File: src/rtl/insn_encoder.sv
// RV32I instruction assembler: builds words from decoded fields, tags each with a PC and queues them.
// Build option INSN_ENCODER_ILLEGAL_NOP_EN: unsupported opcodes enqueue a NOP instead of being dropped.
module insn_encoder #(
    parameter int                AWIDTH    = 32,
    parameter int                DWIDTH    = 32,
    parameter int                DEPTH     = 4,
    parameter logic [AWIDTH-1:0] BASE_ADDR = '0
) (
    input  logic                       clk,
    input  logic                       rst,
    input  logic                       valid_i,
    output logic                       ready_o,
    input  logic [6:0]                 opcode_i,
    input  logic [4:0]                 rd_i,
    input  logic [4:0]                 rs1_i,
    input  logic [4:0]                 rs2_i,
    input  logic [2:0]                 funct3_i,
    input  logic [6:0]                 funct7_i,
    input  logic [4:0]                 shamt_i,
    input  logic [DWIDTH-1:0]          imm_i,
    output logic                       valid_o,
    input  logic                       ready_i,
    output logic [DWIDTH-1:0]          insn_o,
    output logic [AWIDTH-1:0]          pc_o,
    output logic [$clog2(DEPTH):0]     count_o,
    output logic                       illegal_o
);

    localparam int PW = $clog2(DEPTH);
    localparam int CW = PW + 1;

    localparam logic [6:0] OP_R      = 7'b0110011;
    localparam logic [6:0] OP_IMM    = 7'b0010011;
    localparam logic [6:0] OP_LOAD   = 7'b0000011;
    localparam logic [6:0] OP_JALR   = 7'b1100111;
    localparam logic [6:0] OP_STORE  = 7'b0100011;
    localparam logic [6:0] OP_BRANCH = 7'b1100011;
    localparam logic [6:0] OP_LUI    = 7'b0110111;
    localparam logic [6:0] OP_AUIPC  = 7'b0010111;
    localparam logic [6:0] OP_JAL    = 7'b1101111;

    logic [31:0]       enc_word;
    logic              enc_legal;
    logic              accept;
    logic              push;
    logic              pop;
    logic [31:0]       push_word;

    logic [DWIDTH-1:0] insn_mem [DEPTH];
    logic [AWIDTH-1:0] pc_mem   [DEPTH];
    logic [PW-1:0]     wr_ptr;
    logic [PW-1:0]     rd_ptr;
    logic [CW-1:0]     count;
    logic [AWIDTH-1:0] pc_next;
    logic              illegal_q;

    always_comb begin
        enc_word  = '0;
        enc_legal = 1'b1;
        case (opcode_i)
            OP_R:
                enc_word = {funct7_i, rs2_i, rs1_i, funct3_i, rd_i, opcode_i};
            OP_IMM: begin
                if (funct3_i == 3'b001 || funct3_i == 3'b101)
                    enc_word = {funct7_i, shamt_i, rs1_i, funct3_i, rd_i, opcode_i};
                else
                    enc_word = {imm_i[11:0], rs1_i, funct3_i, rd_i, opcode_i};
            end
            OP_LOAD, OP_JALR:
                enc_word = {imm_i[11:0], rs1_i, funct3_i, rd_i, opcode_i};
            OP_STORE:
                enc_word = {imm_i[11:5], rs2_i, rs1_i, funct3_i, imm_i[4:0], opcode_i};
            OP_BRANCH:
                enc_word = {imm_i[12], imm_i[10:5], rs2_i, rs1_i, funct3_i,
                            imm_i[4:1], imm_i[11], opcode_i};
            OP_LUI, OP_AUIPC:
                enc_word = {imm_i[31:12], rd_i, opcode_i};
            OP_JAL:
                enc_word = {imm_i[20], imm_i[10:1], imm_i[11], imm_i[19:12], rd_i, opcode_i};
            default:
                enc_legal = 1'b0;
        endcase
    end

    assign ready_o = (count != CW'(DEPTH));
    assign valid_o = (count != '0);
    assign count_o = count;
    assign accept  = valid_i && ready_o;
    assign pop     = valid_o && ready_i;

`ifdef INSN_ENCODER_ILLEGAL_NOP_EN
    assign push      = accept;
    assign push_word = enc_legal ? enc_word : 32'h00000013;
`else
    assign push      = accept && enc_legal;
    assign push_word = enc_word;
`endif

    // Storage carries no reset; the head is masked to zero whenever the queue is empty.
    always_ff @(posedge clk) begin
        if (push) begin
            insn_mem[wr_ptr] <= DWIDTH'(push_word);
            pc_mem[wr_ptr]   <= pc_next;
        end
    end

    always_ff @(posedge clk or posedge rst) begin
        if (rst) begin
            wr_ptr    <= '0;
            rd_ptr    <= '0;
            count     <= '0;
            pc_next   <= BASE_ADDR;
            illegal_q <= 1'b0;
        end else begin
            illegal_q <= accept && !enc_legal;
            if (push) begin
                wr_ptr  <= wr_ptr + 1'b1;
                pc_next <= pc_next + AWIDTH'(4);
            end
            if (pop)
                rd_ptr <= rd_ptr + 1'b1;
            if (push && !pop)
                count <= count + 1'b1;
            else if (pop && !push)
                count <= count - 1'b1;
        end
    end

    assign insn_o    = valid_o ? insn_mem[rd_ptr] : '0;
    assign pc_o      = valid_o ? pc_mem[rd_ptr]   : '0;
    assign illegal_o = illegal_q;

endmodule

File: config.mk
export PLATFORM = ihp-sg13g2
export DESIGN_NAME = insn_encoder
export DESIGN_NICKNAME = d
export VERILOG_FILES = /design/src/rtl/insn_encoder.sv
export SDC_FILE = /design/constraint.sdc
export NUM_CORES = 1
export LEC_CHECK = 0
export BUFFER_PORTS_ARGS = -buffer_cell sg13g2_buf_1
export CORE_MARGIN = 17
export CORE_UTILIZATION = 63
export DETAILED_ROUTE_END_ITERATION = 8
export GPL_TIMING_DRIVEN = 0
export PLACE_DENSITY = 0.87
export SLEW_MARGIN = 20
export SYNTH_ARGS = -nofsm -noshare
export SYNTH_HDL_FRONTEND = slang
export SYNTH_SLANG_ARGS = --single-unit
File: constraint.sdc
create_clock -name clk -period 3.26 [get_ports clk]
set_input_delay 0.326 -clock clk [delete_from_list [all_inputs] [get_ports clk]]
set_output_delay 0.326 -clock clk [all_outputs]
set_load 0.02 [all_outputs]
File: ihp-sg13g2_excerpts/config.mk
# From ihp-sg13g2/config.mk (excerpt)
# A value set with ?= is a default, which the design's own settings replace.
export DONT_USE_CELLS += \
sg13g2_lgcp_1 \
sg13g2_sighold \
sg13g2_slgcp_1 \
sg13g2_dfrbp_2
export IO_PLACER_V ?= Metal2
export IO_PLACER_H ?= Metal3
export CORE_MARGIN ?= 17.5
export PLACE_DENSITY ?= 0.65
export MIN_ROUTING_LAYER    ?= Metal2
export MAX_ROUTING_LAYER    ?= Metal5
File: ihp-sg13g2_excerpts/tech.lef
# From ihp-sg13g2/lef/sg13g2_tech.lef (excerpt)
LAYER Metal2
  TYPE ROUTING ;
  DIRECTION VERTICAL ;
  PITCH 0.48 ;
  WIDTH 0.20 ;
END Metal2
LAYER Metal3
  TYPE ROUTING ;
  DIRECTION HORIZONTAL ;
  PITCH 0.42 ;
  WIDTH 0.20 ;
END Metal3
LAYER Metal4
  TYPE ROUTING ;
  DIRECTION VERTICAL ;
  PITCH 0.48 ;
  WIDTH 0.20 ;
END Metal4
LAYER Metal5
  TYPE ROUTING ;
  DIRECTION HORIZONTAL ;
  PITCH 0.42 ;
  WIDTH 0.20 ;
END Metal5
# From ihp-sg13g2/lef/sg13g2_stdcell.lef (excerpt)
SITE CoreSite
  CLASS CORE ;
  SIZE 0.48 BY 3.78 ;
END CoreSite
File: ihp-sg13g2_excerpts/setRC.tcl
# From ihp-sg13g2/setRC.tcl (excerpt)
# Resistance in kohm and capacitance in pF, per um of wire. Final timing uses extracted values instead.
set_layer_rc -layer Metal2 -resistance 2.53519E-03 -capacitance 1.69121E-04
set_layer_rc -layer Metal3 -resistance 1.54329E-03 -capacitance 1.82832E-04
set_layer_rc -layer Metal4 -resistance 6.31424E-04 -capacitance 1.66454E-04
set_layer_rc -layer Metal5 -resistance 6.84051E-04 -capacitance 8.57431E-05
set_wire_rc -signal -resistance 2.07259E-03 -capacitance 1.73072E-04
set_wire_rc -clock -resistance 2.48603E-03 -capacitance 1.44812E-04
File: ihp-sg13g2_excerpts/cells.lib
/* Parts of the Liberty data used for synthesis and timing (excerpt, values as in the source).
   Cells: for some kinds of gate, the type with the most instances after synthesis (run 1). Some
   cells of the worst setup path after synthesis (run 1) are included. Delay tables are given for
   some arcs of that path. Where several tables fit an arc's edges, the slowest sets its delay;
   tables that set no delay on this path are left out. The other tables are samples, cut to their
   first index points. Other cells, attributes and tables are omitted. */
/* ihp-sg13g2/lib/sg13g2_stdcell_typ_1p20V_25C.lib */
library (sg13g2_stdcell_typ_1p20V_25C) {
  delay_model : table_lookup;
  capacitive_load_unit (1,pf);
  leakage_power_unit : "1pW";
  time_unit : "1ns";
  voltage_unit : "1V";
  nom_temperature : 25;
  nom_voltage : 1.2;
  operating_conditions (sg13g2_stdcell_typ_1p20V_25C) {
    process : 1;
    temperature : 25;
    voltage : 1.2;
  }
  power_lut_template (POWER_7x7ds1) {
    variable_1 : input_transition_time;
    variable_2 : total_output_net_capacitance;
  }
  lu_table_template (TIMING_DELAY_7x7ds1) {
    variable_1 : input_net_transition;
    variable_2 : total_output_net_capacitance;
  }
  power_lut_template (passive_POWER_7x1ds1) {
    variable_1 : input_transition_time;
  }
  cell (sg13g2_a21oi_1) {
    area : 9.072;
    cell_leakage_power : 114.477;
    pin (Y) {
      direction : "output";
      function : "!((A1*A2)+B1)";
    }
    pin (A1) {
      direction : "input";
      capacitance : 0.00301392;
    }
    pin (A2) {
      direction : "input";
      capacitance : 0.00304949;
    }
    pin (B1) {
      direction : "input";
      capacitance : 0.00287829;
    }
  }
  cell (sg13g2_and2_1) {
    area : 9.072;
    cell_leakage_power : 137.61;
    pin (X) {
      direction : "output";
      function : "(A*B)";
    }
    pin (A) {
      direction : "input";
      capacitance : 0.00254256;
    }
    pin (B) {
      direction : "input";
      capacitance : 0.00253612;
    }
  }
  cell (sg13g2_dfrbpq_1) {
    area : 48.9888;
    cell_leakage_power : 510.516;
    pin (Q) {
      direction : "output";
      function : "IQ";
      timing () {
        related_pin : "CLK";
        timing_sense : non_unate;
        timing_type : rising_edge;
        cell_rise (TIMING_DELAY_7x7ds1) {
          index_1 ("0.0186, 0.0966, 0.174, 0.3294, 0.6408, 1.263, 2.5074");
          index_2 ("0.001, 0.0234, 0.039, 0.0648, 0.108, 0.18, 0.3");
          values ( \
            "0.156312, 0.221556, 0.264872, 0.336742, 0.456284, 0.655461, 0.98727", \
            "0.193883, 0.259702, 0.303134, 0.374646, 0.494267, 0.693571, 1.02603", \
            "0.219552, 0.28525, 0.328671, 0.400172, 0.519756, 0.718981, 1.05283", \
            "0.258003, 0.323679, 0.367198, 0.438686, 0.558207, 0.75734, 1.0894", \
            "0.313349, 0.378983, 0.422406, 0.494019, 0.613563, 0.812697, 1.14462", \
            "0.389671, 0.455303, 0.498808, 0.570266, 0.689911, 0.889149, 1.22102", \
            "0.492522, 0.55849, 0.601935, 0.673454, 0.793027, 0.992345, 1.32417" \
          );
        }
      }
    }
    pin (CLK) {
      direction : "input";
      capacitance : 0.00276968;
      internal_power () {
        rise_power (passive_POWER_7x1ds1) {
          index_1 ("0.0186, 0.0966");
          values ( \
            "0.0110468, 0.0106605" \
          );
        }
      }
    }
    pin (D) {
      direction : "input";
      capacitance : 0.00141962;
    }
    pin (RESET_B) {
      direction : "input";
      capacitance : 0.00508666;
    }
    ff (IQ,IQN) {
      clear : "RESET_B'";
      clocked_on : "CLK";
      next_state : "D";
    }
  }
  cell (sg13g2_mux2_1) {
    area : 18.144;
    cell_leakage_power : 246.339;
    pin (X) {
      direction : "output";
      function : "(!S*A0)+(S*A1)";
      internal_power () {
        related_pin : "S";
        rise_power (POWER_7x7ds1) {
          index_1 ("0.0186, 0.0966, 0.174");
          index_2 ("0.001, 0.0234, 0.039");
          values ( \
            "0.00907677, 0.00945737, 0.00948487", \
            "0.00898543, 0.00934673, 0.00940513", \
            "0.00895423, 0.00924473, 0.00930633" \
          );
        }
      }
    }
    pin (A0) {
      direction : "input";
      capacitance : 0.00278055;
    }
    pin (A1) {
      direction : "input";
      capacitance : 0.00288461;
    }
    pin (S) {
      direction : "input";
      capacitance : 0.00505031;
    }
  }
  cell (sg13g2_mux4_1) {
    area : 38.1024;
    pin (X) {
      direction : "output";
      function : "(A0*(!S0*!S1))+(A1*(S0*!S1))+(A2*(!S0*S1))+(A3*(S0*S1))";
      timing () {
        related_pin : "S0";
        timing_sense : negative_unate;
        timing_type : combinational;
        when : "(A2 * !A3 * S1)";
        cell_fall (TIMING_DELAY_7x7ds1) {
          index_1 ("0.0186, 0.0966, 0.174, 0.3294, 0.6408, 1.263, 2.5074");
          index_2 ("0.001, 0.0234, 0.039, 0.0648, 0.108, 0.18, 0.3");
          values ( \
            "0.194835, 0.275779, 0.316005, 0.376246, 0.473544, 0.633285, 0.898353", \
            "0.234428, 0.315231, 0.355565, 0.416041, 0.513167, 0.672991, 0.938279", \
            "0.259685, 0.3404, 0.380296, 0.440952, 0.538142, 0.697789, 0.963171", \
            "0.296848, 0.377372, 0.417106, 0.477745, 0.574825, 0.734406, 0.999884", \
            "0.352369, 0.433161, 0.472763, 0.533236, 0.630368, 0.789764, 1.05485", \
            "0.432988, 0.514317, 0.554269, 0.61458, 0.711835, 0.871289, 1.13639", \
            "0.545097, 0.628162, 0.66899, 0.729649, 0.827378, 0.987331, 1.25271" \
          );
        }
      }
    }
    pin (A0) {
      direction : "input";
      capacitance : 0.0027824;
    }
    pin (A1) {
      direction : "input";
      capacitance : 0.00275974;
    }
    pin (A2) {
      direction : "input";
      capacitance : 0.00278105;
    }
    pin (A3) {
      direction : "input";
      capacitance : 0.00284281;
    }
    pin (S0) {
      direction : "input";
      capacitance : 0.00824878;
    }
    pin (S1) {
      direction : "input";
      capacitance : 0.00501805;
    }
  }
}
Yosys cells after proc, flatten, opt, wreduce, memory -nomap -nowiden. Memories as Yosys holds them, arrays and structs flattened. Index checks and enable logic that the tools add are counted.

Eq/ne operators: 12. Reduce and logical (&&, ||, !) cells: 15. Muxes and demuxes: 9. Add/sub/neg operators: 5.

Operator list (number): $pmux W32 S7 (1); $mux W32 (3); $add A32 B3 Y32 const B (1); $eq A7 B6 Y1 const B (3); $eq A7 B7 Y1 const B (3); $eq A7 B5 Y1 const B (2); $reduce_or A9 Y1 (1); $eq A7 B2 Y1 const B (1); $logic_and A1 B1 Y1 (6); $mux W3 (2); $add A2 B1 Y2 const B (2); $reduce_or A2 Y1 (2); $add A3 B1 Y3 const B (1); $eq A3 B1 Y1 const B (1); $eq A3 B3 Y1 const B (1); $logic_not A1 Y1 (3); $mux W1 (3); $ne A3 B3 Y1 const B (1); $reduce_bool A3 Y1 (1); $sub A3 B1 Y3 const B (1); $reduce_bool A2 Y1 (1); $logic_or A1 B1 Y1 (1).

RAM bits: 256. Memories: 2. Output and inout port bits: 70. Bits in registers: 40. Logic and storage cells: 48. Input bits: 73.

Memories: insn_mem (words 4, bits a word 32, read ports 1, clocked after Yosys merged registers in 0, wr ports 1, RTL line 49) `logic [DWIDTH-1:0] insn_mem [DEPTH];`; pc_mem (words 4, bits a word 32, read ports 1, clocked after Yosys merged registers in 0, wr ports 1, RTL line 50) `logic [AWIDTH-1:0] pc_mem [DEPTH];`.

Logic depth before layout (Yosys ltp). Gate-level depths: netlist (run 1).

Word-level depth: 8. Depth in mapped cells: 9. Depth with buffers taken out: 5.

Worst setup path before layout (run 1). OpenSTA, ideal clock, no wires.

Kind: reg-to-output. Start: register rd_ptr[0]. End: output insn_o[12]. Required time: 2.934 ns. Path slack: 1.786 ns. Stages on the path, launching flop included: 5. Buffers on the path: 2. Arrival: 1.148 ns. Cell sequence: dfrbpq_1 > buf_1 > buf_1 > mux4_1 > and2_1.

Longest elaborated chain between the ends: 2.

RTL lines: start, declared (RTL line 52) `logic [PW-1:0] rd_ptr;`; start signal, assigned (RTL line 121) `rd_ptr <= rd_ptr + 1'b1;`; $mem_v2 Z4 W32; $mux W32 (RTL line 129) `assign insn_o = valid_o ? insn_mem[rd_ptr] : '0;`; end, declared (RTL line 23) `output logic [DWIDTH-1:0] insn_o,`.

No other way between the ends.

Final worst setup path (run 1).
Start: register count[0] (netlist: count_o[0]). End: output insn_o[9].

Longest elaborated chain between the ends: 2.

RTL lines: start, declared (RTL line 53) `logic [CW-1:0] count;`; start signal, assigned (RTL line 123) `count <= count + 1'b1;`; start signal, assigned (RTL line 125) `count <= count - 1'b1;`; $reduce_bool A3 Y1 (RTL line 86) `assign valid_o = (count != '0);`; $mux W32 (RTL line 129).

No other way between the ends.

Cells and area after synthesis (run 1), for the excerpt's cell types.
Instances and area: dfrbpq_1 (number 282, total area 13814.8 um^2); mux2_1 (number 217, total area 3937.2 um^2); and2_1 (number 67, total area 607.8 um^2); mux4_1 (number 61, total area 2324.2 um^2); a21oi_1 (number 56, total area 508.0 um^2); other types (31) (number 391, total area 4056.4 um^2); all cells (number 1074, total area 25248.6 um^2).

Worst setup path after synthesis (run 1), arc by arc. OpenSTA, ideal clock, no wires.

Kind: reg-to-output. Launch clock arrival: 0.0000 ns.

Arc by arc: dfrbpq_1 (timing arc CLK to Q, edge in and out rise to rise, slew at the input 0.0000 ns, fanout 1, output load 0.0023 pF, cell delay 0.1511 ns, output arrival 0.1511 ns); buf_1 (timing arc A to X, edge in and out rise to rise, slew at the input 0.0221 ns, fanout 9, output load 0.0447 pF, cell delay 0.1764 ns, output arrival 0.3275 ns); buf_1 (timing arc A to X, edge in and out rise to rise, slew at the input 0.1897 ns, fanout 10, output load 0.0983 pF, cell delay 0.3827 ns, output arrival 0.7102 ns); mux4_1 (timing arc S0 to X, edge in and out rise to fall, slew at the input 0.4062 ns, fanout 1, output load 0.0025 pF, cell delay 0.3159 ns, output arrival 1.0260 ns); and2_1 (timing arc B to X, edge in and out fall to fall, slew at the input 0.0450 ns, fanout 1, output load 0.0200 pF, cell delay 0.1219 ns, output arrival 1.1479 ns).

Arrival: 1.1479 ns. Required time: 2.9340 ns. Path slack: 1.7861 ns.

==> run metrics, run 1 <==
placeable core area=0.0392 mm²; worst slew pin tran=488 ps; Final Worst Setup Slack=837 ps; peak supply drop=6.40 mV; CP Class=flip-flop to output pin; Via density=6.02; worst hold path startpoint=insn_mem[2][27]; vias in the first global route=9935; die area=0.0548 mm²; reg-to-reg startpoint=count_o[0]; CP most frequent cell=buf_1; cells after synthesis=1074; fraction of layout cells with a size suffix above 1=8.13%; status=finished, final reports clean; CTS tree=built; Routed WL=48000 µm; routability congestion estimate=0.605; min Tclk post-route=2420 ps; number of diodes=0; PwrDens=352 mW/mm²; max incr delay on CP=290 ps; drt wl/cell=30.5 µm; fmax=413 MHz; root buffer cell=buf_8; crit path cell chain=buf_4 > buf_1 > nor2_1 > nand2_1 > buf_1 > buf_1 > buf_1 > buf_1 > and2_1 > buf_1; Port Buf Inserts=136; CP Max Fanout=8; # setup viols final=0; RSZ-0062 raised after global routing=no; post-cts resize count=0; HPWL Detailed=36200 µm; post-cts hold buffer count=0; Pleak=778 nW; max-fanout violation count=0; slowest CP cell=buf_1; drt drc=0; initial antenna violation count=0; setup TNS=0 ps; final core utilization=77.9%; Ports=143; largest net degree at the start of global routing=11; Well Taps=0; worst skew pair latency=310 ps; global-route wire length before repair=73100 µm; Worst slew margin=80.5%; chip height=234 µm; Clock Skews=10.5 ps; # fillers=1410; Synthesis Warnings=1; HP Class=flip-flop to flip-flop; clk slew on worst S/H paths=30 ps; setup bufs post-CTS=0; CP Launch Type=flip-flop; # rows=52; Multi-input gate area=0.00991 mm²; TritonCTS Buffers=45; fin. max-slew vios=0; Critical Path End Type=output pin; period utilization=74.3%; initial core utilization=64.3%; 1st-iter DRT viols=548; Worst EP arrival=2100 ps; register bit total from synthesis=282; Overflow after GRT=0; max-capacitance violation count=0; Reg area=0.0138 mm²; post-synthesis sequential area ratio=54.7%; Antenna Nets Post-Route=0; die width=234 µm; count of final hold-check violations=0; DR vias=9471; P&R area growth vs syn=21.1%; Max H-tree Level=3; First-pass DRT Iterations=5; Worst Setup SP=count_o[0]; fin nets=1644; CTS sink cnt=282; GRT Overall Usage=11.4%; Place WS=840 ps; worst path required time=2930 ps; unique cell type count in the Yosys netlist=36; Mean Syn Cell Area=23.5 µm²; synthesized area=0.0252 mm²; Bufs on Longest Clock Path=3
## sequential cells by signal, indices dropped and copies added, names as in the netlist
name	flops
insn_mem	124
pc_mem	120
pc_next	30
count_o	3
rd_ptr	2
wr_ptr	2
illegal_o	1
## cell usage in the layout (no fill, tap or decap), types with 2 or more instances in the layout
cell,n
nor4_2,11
and2_1,67
dfrbpq_1,282
inv_1,42
nand2b_1,6
nor2_1,11
nand3_1,17
o21ai_1,33
tielo,2
nor4_1,7
buf_8,26
or2_1,7
mux4_1,61
buf_1,258
nand2_1,37
tiehi,244
xor2_1,16
or3_1,2
a21oi_1,56
and4_1,3
a22oi_1,15
xnor2_1,20
nand4_1,12
buf_4,21
nor3_1,19
nor3_2,3
buf_16,41
mux2_1,217
nor2b_1,4
nand3b_1,6
buf_2,22
## critical path, delay by kind of cell, from the launching register on
family	cells	cell delay (ps)
buffers and inverters	7	1210
AND/OR/NAND/NOR	3	360
flip-flops	1	220
## worst paths after layout
check                             endpoint  slack, ps  cells after the start
setup / recovery                 insn_o[9]        840                     10
hold / removal             insn_mem[2][27]        280                      2
setup reg to reg            insn_mem[2][7]       1010                     12
hold reg to reg            insn_mem[2][27]        280                      2
max in group asynchronous       pc_next[4]       2360                      5
min in group asynchronous      pc_next[25]        580                      4
## cells by family after synthesis
kind of cell,after synthesis,share of synthesized area [%]
other cells,2,0.0575
simple gates,215,8.36
xor+xnor,36,2.07
buf+inv,154,5.99
compound gates,107,4.01
mux,278,24.8
flops,282,54.7
## per-layer routing
layer,global-route usage (%),wire length (µm),vias up
Metal5,0,0,-
Metal1,-,-,4854
Metal4,0.254,1570,0
Metal2,29.2,25900,4362
Metal3,17.6,20500,255
## stage by stage
stage          power (W)  area [µm²]  cells  hold slack [ps]
6_report          0.0108       30600   1574              284
5_1_grt           0.0111       30600   1574              283
4_1_cts           0.0108       30600   1573              273
3_5_place_dp     0.00776       28500   1523              275
3_3_place_gp     0.00762       28000   1454              272
2_1_floorplan    0.00718       27000   1318              261
## power breakdown
group / internal [W] / switching, W
clock: 0.00202 / 0.00101
sequential: 0.00530 / 0.000156
combinational: 0.00128 / 0.00100
## layout make-up
cell class	instances	area share, %
plain buffers	112	4.19
clock buffers	50	6.77
inverters	42	0.747
multi-input cells	636	32.4
flip-flops and latches	282	45.2
tie cells	246	5.84
repair buffers	206	4.89
## synth_stat cells, drive strengths merged
library cell | number | area share [%]
a21o | 1 | 0.050
a21oi | 57 | 2.1
a221oi | 1 | 0.057
a22oi | 15 | 0.64
and2 | 67 | 2.4
and3 | 1 | 0.050
and4 | 3 | 0.17
buf | 112 | 5.1
dfrbpq | 282 | 55
inv | 42 | 0.91
mux2 | 217 | 16
mux4 | 61 | 9.2
nand2 | 38 | 1.1
nand2b | 6 | 0.22
nand3 | 17 | 0.61
nand3b | 6 | 0.30
nand4 | 12 | 0.52
nor2 | 12 | 0.36
nor2b | 4 | 0.14
nor3 | 22 | 0.88
nor4 | 18 | 1.3
o21ai | 33 | 1.2
or2 | 7 | 0.25
or3 | 2 | 0.10
tiehi | 1 | 0.029
tielo | 1 | 0.029
xnor2 | 20 | 1.1
xor2 | 16 | 0.92
Power figures use the tool's default switching activity.
==> run 2: changes to the inputs <==
--- a/config.mk
+++ b/config.mk
@@ -7,10 +7,10 @@
 export LEC_CHECK = 0
 export BUFFER_PORTS_ARGS = -buffer_cell sg13g2_buf_1
 export CORE_MARGIN = 17
-export CORE_UTILIZATION = 63
+export CORE_UTILIZATION = 53
 export DETAILED_ROUTE_END_ITERATION = 8
 export GPL_TIMING_DRIVEN = 0
-export PLACE_DENSITY = 0.87
+export PLACE_DENSITY = 0.78
 export SLEW_MARGIN = 20
 export SYNTH_ARGS = -nofsm -noshare
 export SYNTH_HDL_FRONTEND = slang
==> constraint.sdc (replaced) <==
create_clock -name clk -period 2.1 [get_ports clk]
set_input_delay 0.21 -clock clk [delete_from_list [all_inputs] [get_ports clk]]
set_output_delay 0.21 -clock clk [all_outputs]
set_load 0.02 [all_outputs]
==> run metrics, run 2 (synthesis gave the netlist of run 1 again) <==
Final Total Pwr=0.0167 W; CTS sink cnt=282; CTS tree=built; HPWL Detailed=35800 µm; Well Taps=0; Ports=143; Largest delay share family, worst path=buffers and inverters; # fillers=2138; peak supply drop=5.73 mV; global-route wire length before repair=72100 µm; worst hold stages=3; max-fanout violation count=0; chip height=252 µm; worst path required time=2280 ps; Critical Path End Type=flip-flop; Worst EP arrival=2150 ps; fin nets=1650; biggest regs=insn_mem: 124 flops, pc_mem: 120 flops, pc_next: 30 flops; Worst Setup SP=count_o[0]; Pleak=1230 nW; Antenna Nets Post-Route=0; status=finished, final reports clean; 1st-iter DRT viols=445; routability congestion estimate=0.604; slowest CP cell=dfrbpq_1; CP Max Fanout=8; largest reg by FF count=insn_mem; vias in the first global route=9909; drt wl/cell=29.9 µm; critical path depth=12; worst hold path startpoint=ready_i; GRT Overall Usage=9.68%; post-cts hold buffer count=0; number of diodes=0; R2R depth=12; worst skew pair latency=310 ps; commonest non-fill, non-tap cell in the layout=dfrbpq_1; Placement Cell Area=0.0285 mm²; Overflow after GRT=0; largest net degree at the start of global routing=9; initial antenna violation count=0; count of final hold-check violations=0; fin. max-slew vios=0; max-capacitance violation count=0; # rows=57; max incr delay on CP=220 ps; initial core utilization=53.8%; fmax=506 MHz; First-pass DRT Iterations=5; fraction of layout cells with a size suffix above 1=9.68%; number of flip-flops in the largest register=124; Clock Skews=9.05 ps; Worst slew margin=79.6%; P&R area growth vs syn=21.6%; drt drc=0; Multi-input gate area=0.00991 mm²; PwrDens=545 mW/mm²; crit path cell chain=buf_4 > buf_1 > or2_1 > o21ai_1 > buf_4 > buf_1 > nor3_2 > buf_1 > nand2_2 > buf_4 > buf_2 > mux2_1; reg-to-reg startpoint=count_o[0]; worst slew pin tran=511 ps; CP Launch Type=flip-flop; Port Buf Inserts=136; RSZ-0062 raised after global routing=no; Design Area, Final=0.0307 mm²; die width=252 µm; DR vias=9370; # setup viols final=0; min Tclk post-route=1970 ps; WP buf/inv=7; clk slew on worst S/H paths=30 ps; Routed WL=47300 µm; root buffer cell=buf_8; Max H-tree Level=3; Via density=5.93; period utilization=94.0%; Reg area=0.0138 mm²; commonest cells after routing, fill and taps aside=282 x dfrbpq_1, 244 x tiehi, 240 x buf_1; placeable core area=0.0470 mm²; Bufs on Longest Clock Path=3; TritonCTS Buffers=45; HP Class=input pin to flip-flop; CP Class=flip-flop to flip-flop; die area=0.0636 mm²
==> run 2: cell types whose count changed in the layout (fill, tap and decap cells not counted) <==
cell | before | now
buf_2 | 22 | 44
buf_1 | 258 | 240
buf_8 | 26 | 28
nand2_1 | 37 | 36
nand2_2 | 1 | 2
==> run 2: worst reg2reg max path, stage by stage, from the launching register on <==
cell and delay [ps]:
dfrbpq_1 220, buf_4 120, buf_1 160, or2_1 140
o21ai_1 70, buf_4 90, buf_1 170, nor3_2 180
buf_1 130, nand2_2 120, buf_4 130, buf_2 150
mux2_1 170
==> run 2: stage by stage <==
step	hold WS, ps	setup WS (ps)	cells	TNS (ps)	util (%)
2_1_floorplan	261	723	1318	0	-
3_3_place_gp	271	342	1454	0	59.6
3_5_place_dp	276	-209	1524	-9770	60.7
4_1_cts	147	34.2	1577	0	65.3
5_1_grt	150	5.48	1580	0	65.4
6_report	176	125	1580	0	65.4
==> run 2: final cells by class <==
class                   instances  area share (%)
flip-flops and latches        282            45.0
multi-input cells             636            32.3
clock buffers                  50            6.75
tie cells                     246            5.81
repair buffers                213            5.27
plain buffers                 111            4.15
inverters                      42           0.745
==> run 2: worst paths after layout <==
kind / endpoint / slack [ps]
max in group asynchronous: count_o[2] / 1420
setup / recovery: pc_mem[2][9] / 130
hold / removal: rd_ptr[1] / 180
setup reg to reg: pc_mem[2][9] / 130
hold reg to reg: insn_mem[2][1] / 280
min in group asynchronous: pc_next[8] / 400
==> run 2: what timing repair did <==
item,CTS,global route
gates resized for setup,13,11
gates cloned,0,0
setup endpoints to repair,147,115
pin swaps,2,3
setup buffers,4,3
==> run 2: power by group <==
part,internal (W),switching [W]
Sequential,0.00823,0.000228
Combinational,0.00202,0.00153
Clock,0.00314,0.00158
Total,0.0134,0.00334
==> run 2: per-layer routing <==
metal,routed length [µm],track usage [%],up-vias
Metal5,0,0,-
Metal4,1290,0.102,0
Metal3,20900,15.3,188
Metal2,25100,24.2,4327
Metal1,-,-,4855
==> run 3: changes to the inputs <==
--- a/config.mk
+++ b/config.mk
@@ -6,6 +6,7 @@
 export NUM_CORES = 1
 export LEC_CHECK = 0
 export BUFFER_PORTS_ARGS = -buffer_cell sg13g2_buf_1
+export CORE_ASPECT_RATIO = 1.2
 export CORE_MARGIN = 17
 export CORE_UTILIZATION = 53
 export DETAILED_ROUTE_END_ITERATION = 8
==> run metrics, run 3 (synthesis gave the netlist of run 1 again) <==
number of flip-flops in the largest register=124; Clock Skews=9.18 ps; PwrDens=546 mW/mm²; setup TNS=0 ps; reg-to-reg startpoint=count_o[0]; HPWL Detailed=36100 µm; worst path required time=2280 ps; placeable core area=0.0466 mm²; routability congestion estimate=0.591; worst slew pin tran=499 ps; R2R depth=10; CP Max Fanout=8; TritonCTS Buffers=45; max-fanout violation count=0; biggest regs=insn_mem: 124 flops, pc_mem: 120 flops, pc_next: 30 flops; 1st-iter DRT viols=497; Worst slew margin=80.1%; initial antenna violation count=0; period utilization=95.4%; root buffer cell=buf_8; P&R area growth vs syn=21.5%; Bufs on Longest Clock Path=3; largest net degree at the start of global routing=9; global-route wire length before repair=71900 µm; # rows=62; fraction of layout cells with a size suffix above 1=9.25%; fin. max-slew vios=0; GRT Overall Usage=9.74%; post-placement cell count=1523; vias in the first global route=9880; min Tclk post-route=2000 ps; Well Taps=0; worst skew pair latency=310 ps; CP Class=input pin to flip-flop; RSZ-0062 raised after global routing=no; Ports=143; die area=0.0637 mm²; worst flop-to-flop path endpoint=insn_mem[3][18]; peak supply drop=8.41 mV; commonest non-fill, non-tap cell in the layout=dfrbpq_1; DR vias=9289; CTS sink cnt=282; drt drc=0; max-capacitance violation count=0; clk slew on worst S/H paths=20 ps; number of diodes=0; Critical Path End Type=flip-flop; Pleak=1210 nW; CP Launch Type=input pin; count of final hold-check violations=0; Port Buf Inserts=136; HP Class=input pin to flip-flop; commonest cells after routing, fill and taps aside=282 x dfrbpq_1, 244 x buf_1, 244 x tiehi; worst hold path startpoint=valid_i; worst hold stages=3; Via density=5.89; largest reg by FF count=insn_mem; Overflow after GRT=0; internal reg-to-reg setup slack=110 ps; post-cts hold buffer count=0; initial core utilization=54.2%; Hold Path Sink=count_o[1]; fmax=499 MHz; Worst EP arrival=2190 ps; Antenna Nets Post-Route=0; Post-Layout Cell Count=1578; CTS tree=built; # setup viols final=0; die width=233 µm; drt wl/cell=29.8 µm; Max H-tree Level=3; fin nets=1648; First-pass DRT Iterations=4; chip height=273 µm; Routed WL=47000 µm; status=finished, final reports clean
[run 3: cell count changes in the layout (fill, tap and decap cells not counted)]
cell,change
buf_4,+1
buf_8,-1
buf_1,+4
nand2_2,-1
buf_2,-6
nand2_1,+1
[run 3: final cells by class]
type / count / area, µm²
fillers: 2104 / 15900
plain buffers: 112 / 1290
multi-input cells: 636 / 9910
flip-flops and latches: 282 / 13800
inverters: 42 / 229
clock buffers: 50 / 2070
tie cells: 246 / 1790
repair buffers: 210 / 1570
[run 3: worst max-delay path: stages]
cell	delay, ps
buf_1	80
buf_8	90
buf_1	160
nor2b_1	150
a22oi_1	140
a21o_1	160
buf_4	80
buf_1	190
nor4_2	220
buf_8	130
buf_8	80
buf_1	250
mux2_1	230
[run 3: metrics by stage]
stage                     hold slack (ps)  utilization [%]  cell area, µm²  setup WS, ps  power (W)
after global placement                272             60.1           28000           363     0.0119
after CTS                             145             65.7           30600         0.468     0.0168
after detailed placement              277             61.2           28500          -284     0.0121
after floorplan                       261                -           27000           723     0.0111
final                                 174             65.9           30700          97.1     0.0167
after global routing                  153             65.9           30700          12.4     0.0173
[run 3: worst max-delay path by stage]
stage / from / to
floorplan: count_o[0] / insn_mem[2][31]
global placement: rd_ptr[0] / insn_o[12]
detailed placement: opcode_i[4] / insn_mem[1][19]
CTS: count_o[0] / insn_mem[0][20]
global route: count_o[0] / insn_mem[3][18]
finish: opcode_i[4] / insn_mem[1][19]
[run 3: routing by layer]
layer   part of all wire (%)  routed length, µm  global-route usage [%]  up-vias
Metal2                    55              25900                    25.2     4260
Metal4                   2.8               1330                   0.318        0
Metal5                     0                  0                       0        -
Metal3                    42              19800                    14.7      174
Metal1                     -                  -                       -     4855
[run 3: where the power goes]
| part | internal [W] | switching (W) |
|---|---|---|
| Combinational | 0.00202 | 0.00155 |
| Clock | 0.00314 | 0.00159 |
| Sequential | 0.00823 | 0.000226 |
[run 3: timing repair]
action / CTS / global route
setup endpoints to repair: 77 / 106
setup buffers: 3 / 2
pin swaps: 1 / 3
endpoints found under the hold margin: 0 / 0
gates resized for setup: 9 / 8
